[src/rtl/karat_pkg.sv]
// karat_pkg: FSM states, width derivations and WIDTH legality check for karat_mult_hs
package karat_pkg;

  typedef enum logic [2:0] {IDLE, P0, P1, P2, COMB, OUT} state_t;

  function automatic int half_w(input int w);
    return w / 2;
  endfunction

  function automatic int sum_w(input int w);
    return w / 2 + 1;
  endfunction

  function automatic int comb_w(input int w);
    return 2 * w + 2;
  endfunction

  function automatic bit width_ok(input int w);
    return (w >= 4) && (w % 2 == 0);
  endfunction

endpackage

[src/rtl/karat_half_mult.sv]
// karat_half_mult: registered (HW+1)x(HW+1) unsigned multiplier shared across P0..P2
module karat_half_mult
  import karat_pkg::*;
#(
  parameter int WIDTH = 16
)(
  input  logic                         clk,
  input  logic                         reset,
  input  state_t                       i_state,
  input  logic [half_w(WIDTH)-1:0]     i_xl,
  input  logic [half_w(WIDTH)-1:0]     i_xh,
  input  logic [half_w(WIDTH)-1:0]     i_yl,
  input  logic [half_w(WIDTH)-1:0]     i_yh,
  output logic [2*sum_w(WIDTH)-1:0]    o_prod
);

  localparam int SW = sum_w(WIDTH);

  logic [SW-1:0]   w_a;
  logic [SW-1:0]   w_b;
  logic [2*SW-1:0] r_prod;

  // Operand select: low halves in P0, high halves in P1, half sums in P2
  always_comb begin
    w_a = (i_state == P1) ? {1'b0, i_xh} :
          (i_state == P2) ? {1'b0, i_xl} + {1'b0, i_xh} : {1'b0, i_xl};
    w_b = (i_state == P1) ? {1'b0, i_yh} :
          (i_state == P2) ? {1'b0, i_yl} + {1'b0, i_yh} : {1'b0, i_yl};
  end

  // Product register; its value is consumed one state after the operands were selected
  always_ff @(posedge clk or negedge reset) begin
    if (!reset) r_prod <= '0;
    else        r_prod <= {{SW{1'b0}}, w_a} * {{SW{1'b0}}, w_b};
  end

  assign o_prod = r_prod;

endmodule

[src/rtl/karat_mult_hs.sv]
// karat_mult_hs: handshaked one-level Karatsuba multiplier; optional accumulator under KMULT_ACC_EN
module karat_mult_hs
  import karat_pkg::*;
#(
  parameter int WIDTH = 16
`ifdef KMULT_ACC_EN
  , parameter int ACC_GUARD = 8
`endif
)(
  input  logic                 clk,
  input  logic                 reset,
  input  logic                 i_valid,
  output logic                 o_ready,
  input  logic [WIDTH-1:0]     iX,
  input  logic [WIDTH-1:0]     iY,
  input  logic                 i_signed,
  output logic [2*WIDTH-1:0]   oO,
  output logic                 o_valid,
  input  logic                 i_ready
`ifdef KMULT_ACC_EN
  , input  logic                         i_acc
  , input  logic                         i_acc_clr
  , output logic [2*WIDTH+ACC_GUARD-1:0] oAcc
`endif
);

  localparam int HW = half_w(WIDTH);
  localparam int SW = sum_w(WIDTH);
  localparam int CW = comb_w(WIDTH);
  localparam int PW = 2 * WIDTH;

  generate
    if (!width_ok(WIDTH)) begin : g_bad_width
      $error("karat_mult_hs: WIDTH must be even and >= 4");
    end
  endgenerate

  state_t          r_state;
  state_t          w_next;
  logic            w_accept;
  logic [WIDTH-1:0] w_xm;
  logic [WIDTH-1:0] w_ym;
  logic            w_neg;
  logic [WIDTH-1:0] r_xm;
  logic [WIDTH-1:0] r_ym;
  logic            r_neg;
  logic [WIDTH-1:0] r_z0;
  logic [WIDTH-1:0] r_z2;
  logic [PW-1:0]   r_o;
  logic [2*SW-1:0] w_prod;
  logic [CW-1:0]   w_z0e;
  logic [CW-1:0]   w_z1e;
  logic [CW-1:0]   w_z2e;
  logic [PW-1:0]   w_mag;
  logic [PW-1:0]   w_res;

  assign w_accept = (r_state == IDLE) && i_valid;
  assign w_xm     = (i_signed && iX[WIDTH-1]) ? -iX : iX;
  assign w_ym     = (i_signed && iY[WIDTH-1]) ? -iY : iY;
  assign w_neg    = i_signed && (iX[WIDTH-1] ^ iY[WIDTH-1]) && (|iX) && (|iY);

  // State register
  always_ff @(posedge clk or negedge reset) begin
    if (!reset) r_state <= IDLE;
    else        r_state <= w_next;
  end

  // Next state and handshake outputs; ready only in IDLE, valid only in OUT
  always_comb begin
    w_next  = r_state;
    o_ready = 1'b0;
    o_valid = 1'b0;
    unique case (r_state)
      IDLE: begin
        o_ready = 1'b1;
        if (i_valid) w_next = P0;
      end
      P0:   w_next = P1;
      P1:   w_next = P2;
      P2:   w_next = COMB;
      COMB: w_next = OUT;
      OUT: begin
        o_valid = 1'b1;
        if (i_ready) w_next = IDLE;
      end
      default: w_next = IDLE;
    endcase
  end

  karat_half_mult #(.WIDTH(WIDTH)) u_half (
    .clk     (clk),
    .reset   (reset),
    .i_state (r_state),
    .i_xl    (r_xm[HW-1:0]),
    .i_xh    (r_xm[WIDTH-1:HW]),
    .i_yl    (r_ym[HW-1:0]),
    .i_yh    (r_ym[WIDTH-1:HW]),
    .o_prod  (w_prod)
  );

  // Combine z2, z1, z0 at full guard width; z1 is read straight from the multiplier in COMB
  always_comb begin
    w_z0e = {{(CW-WIDTH){1'b0}}, r_z0};
    w_z2e = {{(CW-WIDTH){1'b0}}, r_z2};
    w_z1e = {{(CW-2*SW){1'b0}}, w_prod};
    w_mag = PW'((w_z2e << WIDTH) + ((w_z1e - w_z2e - w_z0e) << HW) + w_z0e);
    w_res = r_neg ? -w_mag : w_mag;
  end

  // Operand capture at accept, partial product capture, result register held through OUT
  always_ff @(posedge clk or negedge reset) begin
    if (!reset) begin
      r_xm  <= '0;
      r_ym  <= '0;
      r_neg <= 1'b0;
      r_z0  <= '0;
      r_z2  <= '0;
      r_o   <= '0;
    end else begin
      if (w_accept) begin
        r_xm  <= w_xm;
        r_ym  <= w_ym;
        r_neg <= w_neg;
      end
      if (r_state == P1)   r_z0 <= w_prod[WIDTH-1:0];
      if (r_state == P2)   r_z2 <= w_prod[WIDTH-1:0];
      if (r_state == COMB) r_o  <= w_res;
    end
  end

  assign oO = r_o;

`ifdef KMULT_ACC_EN
  localparam int AW = PW + ACC_GUARD;

  logic          r_acc_en;
  logic [AW-1:0] r_acc;
  logic [AW-1:0] w_sext;

  // Only a nonzero signed-negative result is negative, so r_neg is the extension bit
  assign w_sext = {{ACC_GUARD{r_neg}}, w_res};

  // Accumulate on the COMB->OUT edge so oAcc moves together with o_valid
  always_ff @(posedge clk or negedge reset) begin
    if (!reset) begin
      r_acc_en <= 1'b0;
      r_acc    <= '0;
    end else begin
      if (w_accept) r_acc_en <= i_acc;
      if (r_state == IDLE && i_acc_clr)     r_acc <= '0;
      else if (r_state == COMB && r_acc_en) r_acc <= r_acc + w_sext;
    end
  end

  assign oAcc = r_acc;
`endif

endmodule
[config.mk]
export PLATFORM = ihp-sg13g2
export DESIGN_NAME = karat_mult_hs
export DESIGN_NICKNAME = d
export VERILOG_FILES = /design/src/rtl/karat_pkg.sv /design/src/rtl/karat_half_mult.sv /design/src/rtl/karat_mult_hs.sv
export SDC_FILE = /design/constraint.sdc
export NUM_CORES = 1
export LEC_CHECK = 0
export BUFFER_PORTS_ARGS = -buffer_cell sg13g2_buf_2
export CAP_MARGIN = 20
export CORE_UTILIZATION = 39
export DETAILED_ROUTE_END_ITERATION = 16
export GPL_ROUTABILITY_DRIVEN = 0
export GPL_TIMING_DRIVEN = 0
export PLACE_DENSITY = 0.65
export SLEW_MARGIN = 10
export SYNTH_ARGS = -nofsm -noshare
export SYNTH_HDL_FRONTEND = slang
export SYNTH_SLANG_ARGS = --single-unit
[constraint.sdc]
create_clock -name clk -period 4.4 [get_ports clk]
set_input_delay 0.88 -clock clk [delete_from_list [all_inputs] [get_ports clk]]
set_output_delay 0.88 -clock clk [all_outputs]
set_load 0.02 [all_outputs]
After elaboration in Yosys (flattened, before gate mapping)
Index checks and enable logic that the tools add are counted.
Storage, ports and cells
  word-level logic and storage cells: 48
  bits of input ports: 37
  output and inout bits: 34
  bits in registers: 118
Cells by class
  multiply operators: 1
  bitwise logic cells: 1
  multiplexer cells: 12
  equality and inequality tests: 7
  add/sub/neg operators: 9
  reductions and logical operators: 10
Operators with widths (number)
  $mux W9: 4
  $add A32 B16 Y32: 1
  $add A32 B28 Y32: 1
  $mux W16: 2
  $mux W32: 1
  $neg A16 Y16: 2
  $neg A32 Y32: 1
  $reduce_or A16 Y1: 2
  $sub A19 B17 Y20: 1
  $sub A18 B16 Y19: 1
  $add A8 B8 Y9: 2
  $mul A9 B9 Y18: 1
  $pmux W3 S6: 1
  $eq A3 B2 Y1 const B: 2
  $eq A3 B3 Y1 const B: 2
  $logic_and A1 B1 Y1: 6
  $mux W3: 2
  $ne A2 B2 Y1 const B: 2
  $eq A3 B1 Y1 const B: 1
  $logic_not A3 Y1: 1
  $mux W1: 2
  $reduce_and A2 Y1: 1
  $xor A1 B1 Y1: 1

Longest topological paths before layout
Gate-level depths: netlist of run 1.
  depth in word-level cells: 6
  mapped depth: 33
  depth with buffers taken out: 22

Cells and area by module
A second synthesis of run 1 with hierarchy kept.
Second synthesis, totals
  cells, all modules: 2190
  area, all modules: 26689.9 um^2
Modules (own cells, without submodules)
  karat_mult_hs: times used 1, area each 15942.5 um^2, seq. area each 4898.9 um^2, cells an instance 1190
  karat_half_mult: times used 1, area each 10747.4 um^2, seq. area each 881.8 um^2, cells an instance 1000

Least setup slack after synthesis of run 1
No wires, ideal clock.
  path type: reg2reg
  start point: register u_half.r_prod[0], in the netlist u_half.o_prod[0]
  end point: register r_o[30], in the netlist oO[30]
  cell stages (with the launch flop): 32
  path buffers: 9
  required time: 4.278 ns
  path slack: 0.694 ns
  arrival time: 3.584 ns
  period minus slack after synthesis: 3.706 ns
  library setup time: 0.122 ns
  path through: dfrbpq_1 buf_16 nand2b_2 a221oi_1 or4_1 buf_4 and3_1 a221oi_1 buf_4 o21ai_1 and3_1 buf_4 nand3_1 a22oi_1 a21oi_2 a21o_1 buf_4 a221oi_1 buf_4 a221oi_1 or4_1 buf_4 a21o_1 buf_4 a22oi_1 buf_4 or2_1 a22oi_1 a221oi_1 a21oi_1 xnor2_1 mux2_1
Between the ends
  word-level cells in the longest chain between the ends: 6
Ends and longest elaborated chain
  from (decl): line karat_half_mult.sv:21  | logic [2*SW-1:0] r_prod;
  from (signal assigned): line karat_half_mult.sv:34  | else r_prod <= {{SW{1'b0}}, w_a} * {{SW{1'b0}}, w_b};
  $sub A18 B16 Y19 (*): line karat_mult_hs.sv:106  | w_mag = PW'((w_z2e << WIDTH) + ((w_z1e - w_z2e - w_z0e) << HW) + w_z0e);
  $sub A19 B17 Y20 (*): line karat_mult_hs.sv:106
  $add A32 B28 Y32 (*): line karat_mult_hs.sv:106
  $add A32 B16 Y32 (*): line karat_mult_hs.sv:106
  $neg A32 Y32: line karat_mult_hs.sv:107  | w_res = r_neg ? -w_mag : w_mag;
  $mux W32 (*): line karat_mult_hs.sv:107
  to (signal assigned): line karat_mult_hs.sv:127  | if (r_state == COMB) r_o <= w_res;
  to (decl): line karat_mult_hs.sv:49  | logic [PW-1:0] r_o;
Every way passes the cells marked *; elsewhere a longest branch is shown, timed or not.
A chain may end at the register's enable or synchronous reset.

Worst setup path in the final report of run 1
  start point: register r_z2[5]
  end point: register r_o[29], in the netlist oO[29]
Between the ends
  word-level cells in the longest chain between the ends: 6
Ends and longest elaborated chain
  from (decl): line karat_mult_hs.sv:48  | logic [WIDTH-1:0] r_z2;
  from (signal assigned): line karat_mult_hs.sv:126  | if (r_state == P2) r_z2 <= w_prod[WIDTH-1:0];
  $sub A18 B16 Y19: line karat_mult_hs.sv:106
  $sub A19 B17 Y20: line karat_mult_hs.sv:106
  $add A32 B28 Y32 (*): line karat_mult_hs.sv:106
  $add A32 B16 Y32 (*): line karat_mult_hs.sv:106
  $neg A32 Y32: line karat_mult_hs.sv:107
  $mux W32 (*): line karat_mult_hs.sv:107
Marked as above.

==> results.md, run 1 <==
* Longest Clk Path Bufs at 3
* Max Freq at 0.2371 GHz
* Vias in the first global route at 15.11k
* Synthesized Nets at 2246
* Yosys warning total at 1
* WP data arrival at 4.46 ns
* Max H-tree Level at 5
* Die height at 296.1 um
* CP endpoint kind: flip-flop
* Crit Path Max Fanout at 8
* Drt wl/cell at 25.32 um
* Syn avg cell area at 12.04 um2
* GR Util Metal4 at 0.006063
* Max-fanout violation count at 1
* Syn-to-layout area delta at 14.72%
* Initial Utilization at 0.3969
* Period utilization at 0.9585
* Flop2flop setup slack at 0.18 ns
* Netlist cell types at 38
* Final Hold Fails at 0
* Clk sink count at 118
* Post-Place Setup Slack at -0.3531 ns
* Post-Layout Cell Count at 2513
* First-pass GRT wire length at 97.39 mm
* Worst setup startpoint: r_z2[5]
* Setup slack after layout at 0.1825 ns
* Seq/Total Area, Yosys at 0.2174
* Crit path top cell by count: buf_4
* Area leader, netlist: dfrbpq_1
* Failing checks: fanout limit
* GR peak layer: Metal2
* Most common cell in the netlist: nand2_1
* Via Count at 16.14k
* Synthesized area at 26590 um2
* Final-report setup violation count at 0
* Fin. max-slew vios at 0
* Tap cells at 0
* Worst R2R Start: r_z2[5]
* Leading cell types by count after synthesis: nand2_1, o21ai_1, buf_1
* Row cnt at 68
* Critical Path RT at 4.64 ns
* Routed WL at 63.62 mm
* Hold crit path type: flip-flop to flip-flop
* Gr usage total at 0.09196
* DP Cell Count at 2373
* Relative slew slack at 0.7916
* Root Buffer: buf_8
* Metal2 Track Usage GR at 0.2388
* # IOs at 71
* Metal4 wire length at 4.771 mm
* Min cycle time layout at 4.217 ns
* CTS Buf Count at 49
* TritonCTS clock tree: built
* Fillers at 4234
* Final net count at 2542
* Synth top area share at 0.2174
* Total global routing overflow at 0
* Die W at 296.1 um
* Initial DRC Count at 1116
* Slew at the pin with the worst max-slew slack at 0.5226 ns
* Hold Crit Start: oO[22]
* MaxCap Viol Count at 0
* Worst-path clk slew at 0.02 ns
* WL Metal3 at 25.36 mm
* Insertion delay to the later sink of the worst-skew pair at 0.38 ns
* Number of synthesized register bits at 118
* Global routing usage on Metal3 at 0.1344
* DRC viols at 0
* Initial antenna violation count at 0
* Fin Clk Skew at 0.008505 ns
* Antenna-violating nets left at 0
* Outcome: finished, violations left
* Routed Metal2 length at 33.39 mm
* Hpwl dp at 51.30 mm
* Via/cell ratio at 6.423
* Setup crit start kind: flip-flop
* Worst hold slack at 0.2770 ns
* CP max stage delay at 0.25 ns
* Critical path's slowest cell: a221oi_1
* Post-Syn Instances at 2209
* Dominant cells by area after synthesis: dfrbpq_1, xnor2_1, o21ai_1
* Core area at 66990 um2
* Most used DFF post-synth: dfrbpq_1
* Setup Crit Path Kind: flip-flop to flip-flop
* I/O Buffers at 67
* Share of cells above drive strength 1 at 0.1365
* Number of diodes at 0
* First-pass DRT Iterations at 5
* Maximum number of pins on one net before global-route repair at 17
* Die Area at 87680 um2
[flip-flops by register name, indices dropped and copies added, names as in the netlist]
| register | flops |
|---|---|
| r_xm | 16 |
| r_z2 | 16 |
| r_state | 3 |
| r_z0 | 16 |
| r_ym | 16 |
| oO | 32 |
| r_neg | 1 |
| u_half.o_prod | 18 |
[kinds of logic (layout without fill, tap and decap cells)]
logic type / after synthesis / in the layout / synth area share
muxes: 48 / 48 / 0.03276
xor gates and xnor gates: 236 / 236 / 0.1288
buffers and inverters: 377 / 681 / 0.1171
DFF: 118 / 118 / 0.2174
AOI/OAI and AO/OA: 548 / 548 / 0.2110
and+or+nand+nor: 882 / 882 / 0.2928
[routing by layer]
metal / vias to the layer above / share of wire
Metal5: - / 0.0015
Metal4: 8 / 0.075
Metal3: 692 / 0.40
Metal2: 7333 / 0.52
Metal1: 8107 / -
[layout by cell type, fill, tap and decap left out, drive strengths merged, types with 63 or more instances in the layout]
master,instances
o21ai,251
nand2,267
a21oi,145
nand3,68
buf,593
nor2,164
dfrbpq,118
xnor2,178
a21o,63
inv,88
[path summary, 6_finish.rpt]
kind                                endpoint  depth (start not counted)
max in group asynchronous  u_half.o_prod[10]                          5
hold / removal                        oO[22]                          2
setup / recovery                      oO[29]                         33
hold reg to reg                       oO[22]                          2
setup reg to reg                      oO[29]                         33
min in group asynchronous            r_z2[3]                          2
[layout make-up]
class,count,area [um2],area share
inverters,78,426.4,0.01398
clock buffers,49,1504,0.04931
multi-input cells,1714,17830,0.5846
plain buffers,293,2711,0.08887
repair buffers,251,2190,0.07180
flip-flops and latches,118,5784,0.1896
clock inverters,10,54.43,0.001785
[what timing repair did]
| item | 4_1_cts | 5_1_grt |
|---|---|---|
| setup endpoints to repair | 8 | 13 |
| setup buffers | 8 | 79 |
| hold buffers | 0 | 0 |
| pin swaps | 6 | 90 |
| gates resized for setup | 14 | 87 |
[worst max-delay path, delay by kind of cell, from the launching register on]
kind	cells	cell delay (ns)
buf+inv	11	1.30
xor+xnor	2	0.23
simple gates	7	0.76
flops	1	0.19
compound gates	13	1.60
[through the flow]
stage / area, um2 / utilization / setup TNS [ns]
finish: 30500 / 0.4553 / 0
global route: 30500 / 0.4553 / -0.1725
CTS: 29560 / 0.4412 / 0
detailed placement: 27900 / 0.4165 / -1.345
global placement: 27200 / 0.4059 / 0
floorplan: 26590 / - / 0
Power of run 1 is left out: the tool's default activity adds up to more than one toggle a clock period on the data nets, which glitch-free logic cannot reach.
==> inputs of run 2 (changes only) <==
--- a/config.mk
+++ b/config.mk
@@ -5,7 +5,7 @@
 export SDC_FILE = /design/constraint.sdc
 export NUM_CORES = 1
 export LEC_CHECK = 0
-export BUFFER_PORTS_ARGS = -buffer_cell sg13g2_buf_2
+export BUFFER_PORTS_ARGS = -buffer_cell sg13g2_buf_1
 export CAP_MARGIN = 20
 export CORE_UTILIZATION = 39
 export DETAILED_ROUTE_END_ITERATION = 16
@@ -15,4 +15,5 @@
 export SLEW_MARGIN = 10
 export SYNTH_ARGS = -nofsm -noshare
 export SYNTH_HDL_FRONTEND = slang
+export SYNTH_HIERARCHICAL = 1
 export SYNTH_SLANG_ARGS = --single-unit
==> constraint.sdc (replaced) <==
create_clock -name clk -period 4.07 [get_ports clk]
set_input_delay 0.814 -clock clk [delete_from_list [all_inputs] [get_ports clk]]
set_output_delay 0.814 -clock clk [all_outputs]
set_load 0.02 [all_outputs]
==> results.md, run 2 <==
* Via/cell ratio at 6.657
* First-pass DRT Iterations at 5
* Drt wl/cell at 26.02 um
* Synthesized area at 26690 um2
* WP data arrival at 4.49 ns
* Failing checks: fanout limit, setup timing
* Post-Syn Instances at 2190
* Synthesized Nets at 2227
* Setup Crit Path Kind: flip-flop to flip-flop
* Slew at the pin with the worst max-slew slack at 0.5707 ns
* Syn-to-layout area delta at 15.91%
* Fin. max-slew vios at 0
* MaxCap Viol Count at 0
* Number of diodes at 0
* Yosys warning total at 4
* Routed WL at 66.19 mm
* Worst-path clk slew at 0.03 ns
* Via Count at 16.94k
* First-pass GRT wire length at 100.7 mm
* Worst setup startpoint: r_z2[3]
* CTS Buf Count at 49
* Crit Path Max Fanout at 8
* Hold crit path type: flip-flop to flip-flop
* Gr usage total at 0.09474
* Area leader, netlist: dfrbpq_1
* Levels on crit path at 30
* Hpwl dp at 52.52 mm
* Fillers at 4187
* Critical Path RT at 4.33 ns
* Flop2flop setup slack at -0.16 ns
* Seq/Total Area, Yosys at 0.2166
* Most common cell after layout, fill and taps aside: buf_1
* Most common cell in the netlist: nand2_1
* Leading cell types by count after synthesis: nand2_1, o21ai_1, nor2_1
* Setup crit start kind: flip-flop
* CP endpoint kind: flip-flop
* Final Hold Fails at 0
* Setup slack after layout at -0.1594 ns
* Final net count at 2573
* Hold Buf Count CTS at 0
* Area of the multi-input gates at 18980 um2
* # IOs at 71
* Setup TNS at -0.4457 ns
* DRC viols at 0
* Vias in the first global route at 15.31k
* Most used DFF post-synth: dfrbpq_1
* Antenna-violating nets left at 0
* Min cycle time layout at 4.229 ns
* Maximum number of pins on one net before global-route repair at 17
* Post-Place Setup Slack at -0.7397 ns
* Max reg flops at 32
* Netlist cell types at 42
* Fin Clk Skew at 0.01516 ns
* Final-report setup violation count at 4
* Relative slew slack at 0.7724
* TritonCTS clock tree: built
* Worst R2R End: oO[31]
* Dominant cells by area after synthesis: dfrbpq_1, xnor2_1, o21ai_1
* Total global routing overflow at 0
* Register Area at 5790 um2
* Max H-tree Level at 5
* Setup crit end: oO[31]
* Max-fanout violation count at 1
* CP max stage delay at 0.23 ns
* RSZ-0062 raised after global routing: yes
* Syn avg cell area at 12.19 um2
* Clk sink count at 118
* Number of synthesized register bits at 118
* Cell count of the worst reg-to-reg path at 30
* I/O Buffers at 69
* Worst Path Buf+Inv at 8
* Root Buffer: buf_8
* Row cnt at 68
* Insertion delay to the later sink of the worst-skew pair at 0.39 ns
* Synth top area share at 0.2166
* Share of cells above drive strength 1 at 0.1112
* Die Area at 87980 um2
* Longest Clk Path Bufs at 3
* Critical path's top delay family: simple AND/OR/NAND/NOR gates
* Die W at 296.6 um
* Initial antenna violation count at 0
* Outcome: finished, violations left
* Initial Utilization at 0.3977
* Tap cells at 0
* Core area at 67120 um2
* Crit path top cell by count: a221oi_1
* Initial DRC Count at 1279
* Critical path's slowest cell: and4_1
* Most frequent cells in the layout: buf_1, nand2_1, o21ai_1, nor2_1, xnor2_1
* Worst R2R Start: r_z2[3]
* Die height at 296.6 um
* Period utilization at 1.039
* Max Freq at 0.2364 GHz
[run 2: layout make-up]
cell class	count	area share
multi-input combinational	1808	0.6135
sequential	118	0.1871
timing repair buffer	303	0.07917
buffer	194	0.05876
clock buffer	49	0.04862
inverter	62	0.01103
clock inverter	10	0.001759
[run 2: cell families (layout without fill, tap and decap cells)]
kind of cell,count (synthesis),count (layout),synth area share
muxes,52,52,0.03542
DFF,118,118,0.2166
and+or+nand+nor,983,983,0.3296
xor gates and xnor gates,254,254,0.1381
buffers and inverters,264,618,0.08328
AOI/OAI and AO/OA,519,519,0.1970
[run 2: tightest hold or removal path, cell delays in order (launching register included)]
cell,delay [ns]
dfrbpq_1,0.17
nand2_1,0.04
o21ai_1,0.04
[run 2: per-stage QoR]
stage | area, um2 | cells | utilization | hold slack, ns
2_1_floorplan | 26690 | 2190 | - | 0.2601
3_3_place_gp | 27190 | 2259 | 0.4051 | 0.2701
3_5_place_dp | 27930 | 2360 | 0.4161 | 0.2740
4_1_cts | 30120 | 2476 | 0.4487 | 0.2807
5_1_grt | 30940 | 2544 | 0.4609 | 0.2938
6_report | 30940 | 2544 | 0.4609 | 0.2767
[run 2: repair_timing]
item	4_1_cts	5_1_grt
setup buffers	61	74
endpoints found under the setup margin	11	13
pin swaps	55	90
resized for setup	43	83
[run 2: worst min-delay path by stage]
| stage | from | endpoint | slack [ns] | cells past startpoint |
|---|---|---|---|---|
| after floorplan | r_xm[15] | r_xm[15] | 0.26 | 2 |
| after global placement | oO[6] | oO[6] | 0.27 | 2 |
| after detailed placement | oO[10] | oO[10] | 0.27 | 2 |
| after CTS | oO[3] | oO[3] | 0.28 | 2 |
| after global routing | r_xm[11] | r_xm[11] | 0.29 | 2 |
| final | oO[18] | oO[18] | 0.28 | 2 |
[run 2: routing by layer]
layer   routed length, um  part of all wire  up-vias  GRT usage
Metal2              33540              0.51     7782     0.2449
Metal4               5927             0.090       19   0.007273
Metal1                  -                 -     8306          -
Metal5                 80            0.0012        -          0
Metal3              26640              0.40      829     0.1386
Power of run 2 is left out for the same reason.
